<file path="src/rtl/main_fsm.sv">
// main_fsm: multicycle RV32I control sequencer driving the shared datapath selects and strobes.
module main_fsm (
    input  logic       clk,
    input  logic       rst,
    input  logic [6:0] op,
    input  logic       zero,
    input  logic       mem_ready,
    output logic       PCWrite,
    output logic       AdrSrc,
    output logic       IRWrite,
    output logic       MemWrite,
    output logic       RegWrite,
    output logic [1:0] ResultSrc,
    output logic [1:0] ALUSrcA,
    output logic [1:0] ALUSrcB,
    output logic [1:0] ALUOp,
    output logic       illegal,
    output logic [3:0] state
);
    localparam logic [6:0] OP_LW = 7'b0000011, OP_SW = 7'b0100011, OP_R = 7'b0110011,
                           OP_I = 7'b0010011, OP_BEQ = 7'b1100011, OP_JAL = 7'b1101111;
    typedef enum logic [3:0] {
        FETCH = 4'd0, DECODE = 4'd1, MEMADR = 4'd2, MEMREAD = 4'd3, MEMWB = 4'd4, MEMWRITE = 4'd5,
        EXECUTER = 4'd6, EXECUTEI = 4'd7, ALUWB = 4'd8, BEQ = 4'd9, JAL = 4'd10
    } state_t;
    state_t s;
    logic pc_update, branch;
    always_ff @(posedge clk) begin
        if (rst) s <= FETCH;
        else case (s)
            FETCH:    s <= mem_ready ? DECODE : FETCH;
            DECODE: case (op)
                OP_LW, OP_SW: s <= MEMADR;
                OP_R:         s <= EXECUTER;
                OP_I:         s <= EXECUTEI;
                OP_BEQ:       s <= BEQ;
                OP_JAL:       s <= JAL;
                default:      s <= FETCH;
            endcase
            MEMADR:   s <= (op == OP_LW) ? MEMREAD : MEMWRITE;
            MEMREAD:  s <= mem_ready ? MEMWB : MEMREAD;
            MEMWRITE: s <= mem_ready ? FETCH : MEMWRITE;
            EXECUTER, EXECUTEI, JAL: s <= ALUWB;
            default:  s <= FETCH;
        endcase
    end
    always_comb begin
        pc_update = 1'b0;
        branch    = 1'b0;
        AdrSrc    = 1'b0;
        IRWrite   = 1'b0;
        MemWrite  = 1'b0;
        RegWrite  = 1'b0;
        ResultSrc = 2'b00;
        ALUSrcA   = 2'b00;
        ALUSrcB   = 2'b00;
        ALUOp     = 2'b00;
        illegal   = 1'b0;
        if (!rst) case (s)
            FETCH: begin
                ALUSrcB   = 2'b10;
                ResultSrc = 2'b10;
                IRWrite   = mem_ready;
                pc_update = mem_ready;
            end
            DECODE: begin
                ALUSrcA = 2'b01;
                ALUSrcB = 2'b01;
                illegal = !(op inside {OP_LW, OP_SW, OP_R, OP_I, OP_BEQ, OP_JAL});
            end
            MEMADR: begin
                ALUSrcA = 2'b10;
                ALUSrcB = 2'b01;
            end
            MEMREAD: AdrSrc = 1'b1;
            MEMWB: begin
                ResultSrc = 2'b01;
                RegWrite  = 1'b1;
            end
            MEMWRITE: begin
                AdrSrc   = 1'b1;
                MemWrite = 1'b1;
            end
            EXECUTER: begin
                ALUSrcA = 2'b10;
                ALUOp   = 2'b10;
            end
            EXECUTEI: begin
                ALUSrcA = 2'b10;
                ALUSrcB = 2'b01;
                ALUOp   = 2'b10;
            end
            ALUWB: RegWrite = 1'b1;
            BEQ: begin
                ALUSrcA = 2'b10;
                ALUOp   = 2'b01;
                branch  = 1'b1;
            end
            JAL: begin
                ALUSrcA   = 2'b01;
                ALUSrcB   = 2'b10;
                pc_update = 1'b1;
            end
            default: ;
        endcase
        PCWrite = pc_update | (branch & zero);
    end
    assign state = rst ? 4'd0 : s;
endmodule

</file>
<file path="config.mk">
export PLATFORM = asap7
export DESIGN_NAME = main_fsm
export DESIGN_NICKNAME = d
export VERILOG_FILES = /design/src/rtl/main_fsm.sv
export SDC_FILE = /design/constraint.sdc
export NUM_CORES = 1
export LEC_CHECK = 0
export BUFFER_PORTS_ARGS = -buffer_cell BUFx4_ASAP7_75t_R
export CAP_MARGIN = 30
export CORE_UTILIZATION = 52
export CORNER = TC
export DETAILED_ROUTE_END_ITERATION = 12
export GPL_ROUTABILITY_DRIVEN = 1
export HOLD_SLACK_MARGIN = 3.0
export PLACE_DENSITY_LB_ADDON = 0.08
export REMOVE_ABC_BUFFERS = 1
export SETUP_SLACK_MARGIN = 20.0
export SYNTH_ARGS = -nofsm -noshare
export SYNTH_HDL_FRONTEND = slang
export SYNTH_SLANG_ARGS = --single-unit
</file>
<file path="constraint.sdc">
# times in ps, capacitances in fF
create_clock -name clk -period 380 [get_ports clk]
set_clock_uncertainty 5 [all_clocks]
set_input_delay 95 -clock clk [delete_from_list [all_inputs] [get_ports clk]]
set_output_delay 95 -clock clk [all_outputs]
set_load 0.5 [all_outputs]
</file>
== Yosys cells after proc, flatten, opt, wreduce, memory -nomap -nowiden ==
Index checks and enable logic that the tools add are counted.
Word-level totals
  input bits: 11
  bits in registers: 4
  logic and storage cells: 60
Operators by class
  reduce and logical (&&, ||, !) cells: 12
  eq/ne operators: 16
  bitwise logic cells: 2
  muxes and demuxes: 29
Operators by type and width (number)
  $pmux W4 S6: 1
  $pmux W4 S5: 1
  $eq A4 B3 Y1 const B: 4
  $pmux W2 S2: 4
  $eq A7 B6 Y1 const B: 2
  $eq A7 B7 Y1 const B: 2
  $mux W1: 14
  $eq A4 B4 Y1 const B: 3
  $reduce_or A2 Y1: 6
  $mux W3: 3
  $eq A4 B2 Y1 const B: 2
  $mux W2: 4
  $eq A7 B2 Y1 const B: 1
  $eq A7 B5 Y1 const B: 1
  $reduce_bool A6 Y1: 1
  $reduce_or A3 Y1: 2
  $eq A4 B1 Y1 const B: 1
  $logic_not A4 Y1: 1
  $mux W4: 1
  $reduce_or A4 Y1: 1
  $pmux W1 S2: 1
  $and A1 B1 Y1: 1
  $logic_not A1 Y1: 1
  $or A1 B1 Y1: 1

== Logic depth before layout (Yosys ltp) ==
Gate-level depths: netlist of run 1.
  depth after elaboration: 5
  gate-level depth with buffers: 6
  depth with buffers taken out: 5

== Worst setup path before layout of run 1 ==
No wires, ideal clock.
  path kind: input port to output port
  start point: input rst
  end point: output PCWrite
  setup slack: 64.9 ps
  stages: 4
  required time: 280.0 ps
  arrival time: 215.1 ps
  path through: BUFx2 > INVx1 > AND3x1 > AO33x2
Between the ends
  cells in the longest elaborated chain, start to end: 3
  elaborated cells on any way between the ends: 4
  classes of those cells: mux (2); bitwise (2)
RTL lines
  start, declared: line 4  | input logic rst,
  $mux W1: line 59  | if (!rst) case (s)
  $and A1 B1 Y1: line 106  | PCWrite = pc_update | (branch & zero);
  $or A1 B1 Y1 (*): line 106
  end, declared: line 8  | output logic PCWrite,
Every way passes the cells marked *; elsewhere a longest branch is shown, timed or not.

== Final worst setup path of run 1 ==
  start point: register s[3]
  end point: output illegal
Between the ends
  cells in the longest elaborated chain, start to end: 3
RTL lines
  start, declared: line 26  | state_t s;
  start signal, assigned: line 31  | FETCH: s <= mem_ready ? DECODE : FETCH;
  start signal, assigned: line 40  | MEMADR: s <= (op == OP_LW) ? MEMREAD : MEMWRITE;
  start signal, assigned: line 41  | MEMREAD: s <= mem_ready ? MEMWB : MEMREAD;
  $eq A4 B1 Y1: line 59
  $mux W1 (2 in a row): line 59
  end, declared: line 17  | output logic illegal,
No other way between the ends.

==> results by group, run 1 <==
GRT
  – Grt peak-use layer: M3
  – Number of global-route vias before repair: 871
  – M3 Use GR: 15.1%
  – GRT Total Usage: 7.29%
  – Grt total ovfl: 0
  – GR Util M4: 2.93%
  – First-pass GRT wire length: 346 um
  – Largest net degree at the start of global routing: 12
  – Routing usage on M2: 13.8%

Die
  – Die ar.: 38.3 um2
  – I/O pin count: 29
  – Initial Utilization: 54.3%
  – Die Wd: 6.19 um
  – Num rows: 15
  – Core Area: 16.8 um2
  – Chip height: 6.19 um

Timing
  – Worst-margin pin slew: 82.6 ps
  – Final setup fails: 0
  – Fin crit period: 352 ps
  – Post-route clock period utilization: 92.7%
  – F_max: 2840 MHz
  – Unrepaired setup endpoints after global routing: false
  – TNS Setup: 0 ps
  – Final hold violation count: 0
  – Slew Limit Fails: 0
  – Final setup margin: 27.6 ps
  – Slew Limit Headroom: 74.2%

Critical path
  – Crit-path leading delay family: flip-flops
  – R2r startpoint: s[0]$_SDFF_PP0_
  – CP Class: reg -> out
  – R2R setup slack: 143 ps
  – Critical path cell sequence: BUFx3 -> AND4x1 -> AND3x1 -> BUFx4
  – CP startpoint: s[3]$_SDFF_PP0_
  – Crit start category: flip-flop
  – Buf/Inv on CP: 2
  – Critical Path Sink: illegal
  – WP data arrival: 252 ps
  – R2R depth: 5
  – Max FO, Critical Path: 9
  – CP Depth: 4
  – CP required: 280 ps
  – CP peak stage delay: 83 ps
  – Crit end category: primary output
  – CP max-delay cell: DFFHQNx1
  – Reg2reg end: s[3]$_SDFF_PP0_

Pwr
  – Sequential Power Share: 31.7%
  – P_sw: 12.2 uW
  – Clk pwr share: 29.8%
  – Power per cell area: 3280 nW/um2
  – Combinational Power Share: 38.5%
  – Leakage: 14.2 nW
  – Sw frac: 28.7%
  – Tot Pwr: 42.7 uW
  – VDD IR-drop max: 1.50 mV
  – Pint: 30.4 uW

Synthesis
  – Most common cell in the netlist: AND3x1
  – Synth warn: 1
  – Mapped Cells: 90
  – Top_reg_cell synth: DFFHQNx1
  – #FFs+latches synth: 4
  – Yosys top cell area share: 14.4%
  – Seq/Total Area, Yosys: 12.8%
  – Commonest cells in the netlist: AND3x1, INVx1, NOR2x1
  – Mapped Area: 9.14 um2
  – Mean area per synthesized cell: 0.102 um2
  – Synth area leader: AND3x1
  – Yosys cell types: 28
  – Ys async rst share: 0%
  – Main area contributors after synthesis: AND3x1, DFFHQNx1, NOR2x1

Clock network
  – Clock Path Buffers: 2
  – Clock Tree Root: BUFx2
  – # clock sinks: 4
  – CTS clk-pin slew, worst paths: 10 ps
  – H-tree levels: 1
  – CTS tree: done
  – Setup Buffers After CTS: 0
  – TritonCTS buffer count: 3
  – Skew-Pair Late Insertion Delay: 34 ps

Final layout
  – Core Util, Final: 77.2%
  – Post-route design area: 13.0 um2
  – Share of layout cells above drive strength 1: 50.4%
  – Top reg by flops: s
  – Antenna cells: 0
  – Layout net count: 132
  – Biggest regs: s (4)
  – Number of flip-flops in the largest register: 4
  – Syn-to-layout area delta: 42.3%

Routing
  – Routed WL: 214 um
  – TritonRoute pass-1 iters: 2
  – 1st-iter DRT viols: 19
  – # DRC: 0
  – Antenna Nets Post-Route: 0
  – Drt via density: 6.54
  – Detailed-route via count: 974
  – Avg WL per Cell: 1.44 um

Placement
  – DP HPWL: 177 um
  – Gp weighted congestion: 0.476
  – Setup WS pre-CTS: 32.2 ps
  – Post-DP Area: 12.8 um2
  – IO Port Bufs: 28

Worst hold path
  – HP Class: reg -> reg

Run status
  – Status: finished, final reports clean

Flow run
  – Max_cap viols: 0
==> metal layers <==
layer | vias to the layer above | routed length (um)
M7 | - | 0
M6 | 0 | 0
M5 | 0 | 14
M4 | 24 | 26
M3 | 76 | 104
M2 | 494 | 69
M1 | 380 | -
==> how the worst min path moves through the flow <==
stage,start,end,slack (ps),depth (start not counted)
4_1_cts,s[1]$_SDFF_PP0_,s[3]$_SDFF_PP0_,93,3
3_3_place_gp,s[1]$_SDFF_PP0_,s[3]$_SDFF_PP0_,91,3
5_1_grt,s[1]$_SDFF_PP0_,s[3]$_SDFF_PP0_,97,3
3_5_place_dp,s[1]$_SDFF_PP0_,s[3]$_SDFF_PP0_,93,3
6_report,s[1]$_SDFF_PP0_,s[3]$_SDFF_PP0_,95,3
2_1_floorplan,s[2]$_SDFF_PP0_,s[3]$_SDFF_PP0_,103,2
==> worst reg2reg max path: cells and delay by family, from the launching register on <==
kind | cells | stage delay (ps)
AND/OR/NAND/NOR | 4 | 114
flip-flops | 1 | 75
buffers and inverters | 1 | 30
==> cell usage in the layout, fill, tap and decap left out, types with 2 or more instances in the layout <==
cell type / count
OA211x2: 2
NOR2x1: 8
AO32x1: 3
AND2x2: 6
OR3x1: 4
XNOR2x2: 2
DFFHQNx1: 3
BUFx2: 3
BUFx4: 28
AO21x1: 6
INVx1: 8
AOI21x1: 2
AND4x1: 3
AND3x1: 15
INVx2: 2
OR2x2: 2
NAND2x1: 2
OA21x2: 5
BUFx3: 4
==> power by group through the flow <==
stage | registers, mW | logic [mW] | clock network, mW
CTS | 0.0135 | 0.0164 | 0.0128
detailed placement | 0.0137 | 0.0164 | 0
floorplan | 0.0137 | 0.00852 | 0
global route | 0.0135 | 0.0171 | 0.0135
finish | 0.0135 | 0.0164 | 0.0127
global placement | 0.0137 | 0.0163 | 0
==> logic make-up after synthesis <==
family | Yosys count | share of synthesized area, %
xor gates and xnor gates | 3 | 5.26
AOI/OAI and AO/OA | 21 | 24.6
and+or+nand+nor | 46 | 47.4
buffers and inverters | 16 | 10.0
DFF | 4 | 12.8
==> what timing repair did <==
item,CTS,global route
endpoints found under the setup margin,0,1
gates resized for setup,0,1
hold buffers,0,0
==> metrics by stage <==
step	cells	hold WS, ps
after floorplan	84	103
after global placement	146	90.9
after detailed placement	146	92.9
after CTS	149	93.3
after global routing	149	97.1
final	149	94.6
==> area by class of cell <==
type | instances | area, um2
Fill cell | 112 | 3.83
Tap cell | 30 | 0.875
Clock buffer | 3 | 0.219
Multi-Input combinational cell | 70 | 7.06
Timing Repair Buffer | 32 | 3.21
Inverter | 10 | 0.467
Sequential cell | 4 | 1.18
(Power assumes the default switching activity.)
==> run 2, diff against run 1 <==
--- a/config.mk
+++ b/config.mk
@@ -12,7 +12,7 @@
 export DETAILED_ROUTE_END_ITERATION = 12
 export GPL_ROUTABILITY_DRIVEN = 1
 export HOLD_SLACK_MARGIN = 3.0
-export PLACE_DENSITY_LB_ADDON = 0.08
+export PLACE_DENSITY = 0.85
 export REMOVE_ABC_BUFFERS = 1
 export SETUP_SLACK_MARGIN = 20.0
 export SYNTH_ARGS = -nofsm -noshare
==> run 2 against run 1 <==
Critical path depth grew 1. Flip-flop and latch count unchanged. First-iteration DRC count shrank 58%. Final cell count unchanged.
==> results by group, run 2 (synthesized netlist as in run 1, its figures left out) <==
Final layout
  – Final cell count without fillers: 149
  – Most common cell after layout, fill and taps aside: BUFx4
  – Most frequent cells in the layout: BUFx4, AND3x1, INVx1, NOR2x1
  – Post-route design area: 13.0 um2
  – FILL cells: 97
  – Biggest regs: s (4)
  – Layout net count: 132
  – Number of flip-flops in the largest register: 4
  – Share of layout cells above drive strength 1: 51.3%
  – Top reg by flops: s
  – Antenna cells: 0
  – Syn-to-layout area delta: 42.4%

Critical path
  – Crit-path leading delay family: flip-flops
  – CP Class: reg -> out
  – CP required: 280 ps
  – R2R depth: 5
  – CP Depth: 5
  – CP peak stage delay: 75 ps
  – Max FO, Critical Path: 7
  – Buf/Inv on CP: 2
  – Critical path cell sequence: BUFx3 -> AND2x2 -> AO21x1 -> AO33x2 -> BUFx4
  – Crit end category: primary output
  – Crit start category: flip-flop
  – WP data arrival: 255 ps
  – CP max-delay cell: DFFHQNx2

Die
  – Num rows: 15
  – Die ar.: 38.3 um2
  – I/O pin count: 29
  – Chip height: 6.19 um
  – Core Area: 16.8 um2
  – Initial Utilization: 54.3%
  – Die Wd: 6.19 um

Routing
  – Routed WL: 220 um
  – # DRC: 0
  – Avg WL per Cell: 1.48 um
  – Antenna Nets Post-Route: 0
  – M3 Wirelength: 112 um
  – Drt via density: 6.44
  – M4 routed WL: 25 um
  – TritonRoute pass-1 iters: 2
  – WL M2: 71 um
  – 1st-iter DRT viols: 8
  – Detailed-route via count: 960

Clock network
  – CTS Hold Buffers Added: 0
  – Clock Path Buffers: 2
  – Skew-Pair Late Insertion Delay: 34 ps
  – Setup Buffers After CTS: 0
  – H-tree levels: 1
  – Clock Tree Root: BUFx2
  – CTS tree: done
  – CTS clk-pin slew, worst paths: 10 ps
  – TritonCTS buffer count: 3
  – # clock sinks: 4

GRT
  – Grt total ovfl: 0
  – Number of global-route vias before repair: 901
  – First-pass GRT wire length: 369 um
  – Largest net degree at the start of global routing: 12
  – GRT Total Usage: 7.53%

Pwr
  – VDD IR-drop max: 1.79 mV
  – Power per cell area: 3290 nW/um2
  – Tot Pwr: 42.9 uW
  – Leakage: 14.3 nW

Placement
  – Gp weighted congestion: 0.476
  – Placed cell count: 146
  – Post-DP Area: 12.8 um2
  – IO Port Bufs: 28
  – DP HPWL: 183 um

Timing
  – F_max: 2820 MHz
  – Slew Limit Fails: 0
  – Post-route clock period utilization: 93.3%
  – Slew Limit Headroom: 78.0%
  – Final hold violation count: 0
  – TNS Setup: 0 ps
  – Worst hold margin: 98.0 ps
  – Worst-margin pin slew: 70.6 ps
  – Final setup fails: 0
  – Unrepaired setup endpoints after global routing: false
  – Fin crit period: 355 ps

Worst hold path
  – HP Class: reg -> reg
  – Hold Path Depth: 2

Flow run
  – Max_cap viols: 0

Run status
  – Status: finished, final reports clean
## run 2: tightest hold or removal path: stages (launching register included)
cell	delay [ps]
DFFHQNx1	70
AO21x1	29
AND3x1	15
## run 2: report_power, final
part	internal [mW]	total [mW]	switching, mW
sequential	0.0129	0.0135	0.000593
combinational	0.00955	0.0165	0.00694
clock	0.00793	0.0128	0.00490
## run 2: worst paths after layout
path                                 startpoint               to  slack (ps)
worst max register to register  s[0]$_SDFF_PP0_  s[3]$_SDFF_PP0_         141
worst min-delay path            s[3]$_SDFF_PP0_  s[3]$_SDFF_PP0_          98
worst min register to register  s[3]$_SDFF_PP0_  s[3]$_SDFF_PP0_          98
worst max-delay path            s[1]$_SDFF_PP0_          PCWrite          25
## run 2: cell type report
| type | count | area, um2 | share of cell area [%] |
|---|---|---|---|
| Timing Repair Buffer | 32 | 3.21 | 24.6 |
| Inverter | 10 | 0.467 | 3.58 |
| Tap cell | 30 | 0.875 | 6.72 |
| Multi-Input combinational cell | 70 | 7.06 | 54.2 |
| Clock buffer | 3 | 0.219 | 1.68 |
| Sequential cell | 4 | 1.20 | 9.18 |
## run 2: what timing repair did
action | 4_1_cts | 5_1_grt
endpoints found under the setup margin | 1 | 1
gates resized for setup | 1 | 1
hold endpoints to repair | 0 | 0
## run 2: layer usage
| metal | global-route usage, % | share of wire (%) | vias to the layer above |
|---|---|---|---|
| M4 | 3.28 | 11 | 17 |
| M3 | 16.6 | 51 | 76 |
| M1 | - | - | 380 |
| M6 | 0 | 0 | 0 |
| M2 | 15.2 | 32 | 487 |
| M7 | 0 | 0 | - |
| M5 | 1.20 | 5.0 | 0 |
## run 2: metrics by stage
step	setup slack (ps)	utilization, %
3_3_place_gp	33.5	75.8
2_1_floorplan	85.5	-
6_report	25.4	77.3
4_1_cts	23.0	77.2
5_1_grt	21.6	77.3
3_5_place_dp	30.7	75.8
==> run 3, diff against run 2 <==
--- a/config.mk
+++ b/config.mk
@@ -12,6 +12,7 @@
 export DETAILED_ROUTE_END_ITERATION = 12
 export GPL_ROUTABILITY_DRIVEN = 1
 export HOLD_SLACK_MARGIN = 3.0
+export MAX_ROUTING_LAYER = M5
 export PLACE_DENSITY = 0.85
 export REMOVE_ABC_BUFFERS = 1
 export SETUP_SLACK_MARGIN = 20.0
==> run 3 against run 2 <==
Largest cell class unchanged. Global-route usage grew 2.5 points. Register-to-register slack gained 3 ps. Critical endpoint unchanged. Sequential power is essentially flat. Total power shrank 0.31%. Combinational power hardly changed. Sequential share of layout area unchanged.
==> results by group, run 3 (synthesized netlist as in run 1, its figures left out) <==
Placement
  – IO Port Bufs: 28
  – Gp weighted congestion: 0.519
  – DP HPWL: 183 um
  – Placed cell count: 146

Final layout
  – Most frequent cells in the layout: BUFx4, AND3x1, INVx1, NOR2x1
  – FF/Latch Area: 1.20 um2
  – Top reg by flops: s
  – Share of layout cells above drive strength 1: 51.3%
  – FILL cells: 104
  – Syn-to-layout area delta: 42.4%
  – Multi-input gate area: 7.06 um2
  – Final cell count without fillers: 149
  – Layout net count: 132
  – Number of flip-flops in the largest register: 4
  – Most common cell after layout, fill and taps aside: BUFx4
  – Antenna cells: 0
  – Biggest regs: s (4)

Timing
  – Post-route clock period utilization: 93.0%
  – Final setup fails: 0
  – Worst hold margin: 98.5 ps
  – Fin crit period: 353 ps
  – TNS Setup: 0 ps
  – Worst-margin pin slew: 70.9 ps
  – Unrepaired setup endpoints after global routing: false
  – F_max: 2830 MHz
  – Final hold violation count: 0
  – Slew Limit Fails: 0
  – Slew Limit Headroom: 77.9%

Routing
  – Antenna Nets Post-Route: 0
  – M3 Wirelength: 109 um
  – Routed WL: 215 um
  – Drt via density: 6.17
  – TritonRoute pass-1 iters: 3
  – M4 routed WL: 24 um
  – 1st-iter DRT viols: 8
  – WL M2: 69 um
  – # DRC: 0
  – Avg WL per Cell: 1.44 um
  – Detailed-route via count: 920

Clock network
  – # clock sinks: 4
  – Skew-Pair Late Insertion Delay: 34 ps
  – Clock Path Buffers: 2
  – TritonCTS buffer count: 3
  – H-tree levels: 1
  – Post-cts sizing count: 1
  – Setup Buffers After CTS: 0
  – CTS tree: done
  – CTS clk-pin slew, worst paths: 10 ps
  – Clock Tree Root: BUFx2
  – CTS Hold Buffers Added: 0

Critical path
  – CP startpoint: s[1]$_SDFF_PP0_
  – CP Class: reg -> out
  – Reg2reg end: s[3]$_SDFF_PP0_
  – R2r startpoint: s[0]$_SDFF_PP0_
  – Critical Path Sink: PCWrite
  – R2R setup slack: 144 ps
  – WP data arrival: 253 ps
  – R2R depth: 5
  – Crit end category: primary output
  – Crit start category: flip-flop
  – Max FO, Critical Path: 7
  – CP required: 280 ps

Flow run
  – Max_cap viols: 0

Die
  – Num rows: 15
  – I/O pin count: 29
  – Die ar.: 38.3 um2
  – Initial Utilization: 54.3%
  – Chip height: 6.19 um
  – Core Area: 16.8 um2
  – Die Wd: 6.19 um

Run status
  – Status: finished, final reports clean

GRT
  – First-pass GRT wire length: 375 um
  – GRT Total Usage: 10.1%
  – Grt total ovfl: 0
  – Largest net degree at the start of global routing: 12
  – Number of global-route vias before repair: 898

Pwr
  – Leakage: 14.3 nW
  – VDD IR-drop max: 1.89 mV
  – Power per cell area: 3280 nW/um2

Worst hold path
  – Hold Crit Start: s[3]$_SDFF_PP0_
  – HP Class: reg -> reg
==> run 3: critical path, stage by stage (launching register included) <==
cell      delay, ps
DFFHQNx2         75
BUFx3            32
AND2x2           26
AO21x1           22
AO33x2           37
BUFx4            26
==> run 3: final cells by class <==
| type | instances | area share (%) |
|---|---|---|
| multi-input combinational | 70 | 54.2 |
| timing repair buffer | 32 | 24.6 |
| sequential | 4 | 9.18 |
| tap | 30 | 6.72 |
| inverter | 10 | 3.58 |
| clock buffer | 3 | 1.68 |
==> run 3: worst min-delay path by stage <==
stage / end / cells after the start
floorplan: s[3]$_SDFF_PP0_ / 2
global placement: s[3]$_SDFF_PP0_ / 2
detailed placement: s[3]$_SDFF_PP0_ / 2
CTS: s[3]$_SDFF_PP0_ / 2
global route: s[3]$_SDFF_PP0_ / 2
finish: s[3]$_SDFF_PP0_ / 2
==> run 3: layer usage <==
metal / vias to the layer above / global-route usage [%] / part of all wire, %
M1: 380 / - / -
M4: 17 / 3.16 / 11
M6: 0 / - / 0
M7: - / - / 0
M2: 457 / 16.6 / 32
M3: 66 / 16.1 / 51
M5: 0 / 1.56 / 5.6
==> run 3: per-stage QoR <==
| stage | worst slack, ps | instance area (um2) | utilization (%) | power (mW) |
|---|---|---|---|---|
| 6_report | 26.6 | 13.0 | 77.3 | 0.0427 |
| 5_1_grt | 21.3 | 13.0 | 77.3 | 0.0444 |
| 4_1_cts | 22.7 | 13.0 | 77.2 | 0.0428 |
| 3_5_place_dp | 31.7 | 12.8 | 75.8 | 0.0302 |
| 3_3_place_gp | 33.5 | 12.8 | 75.8 | 0.0300 |
| 2_1_floorplan | 85.5 | 8.69 | - | 0.0222 |
==> run 3: report_power, final <==
| part | total, mW | internal, mW | switching [mW] |
|---|---|---|---|
| clock | 0.0127 | 0.00793 | 0.00479 |
| combinational | 0.0165 | 0.00955 | 0.00691 |
| sequential | 0.0135 | 0.0130 | 0.000593 |
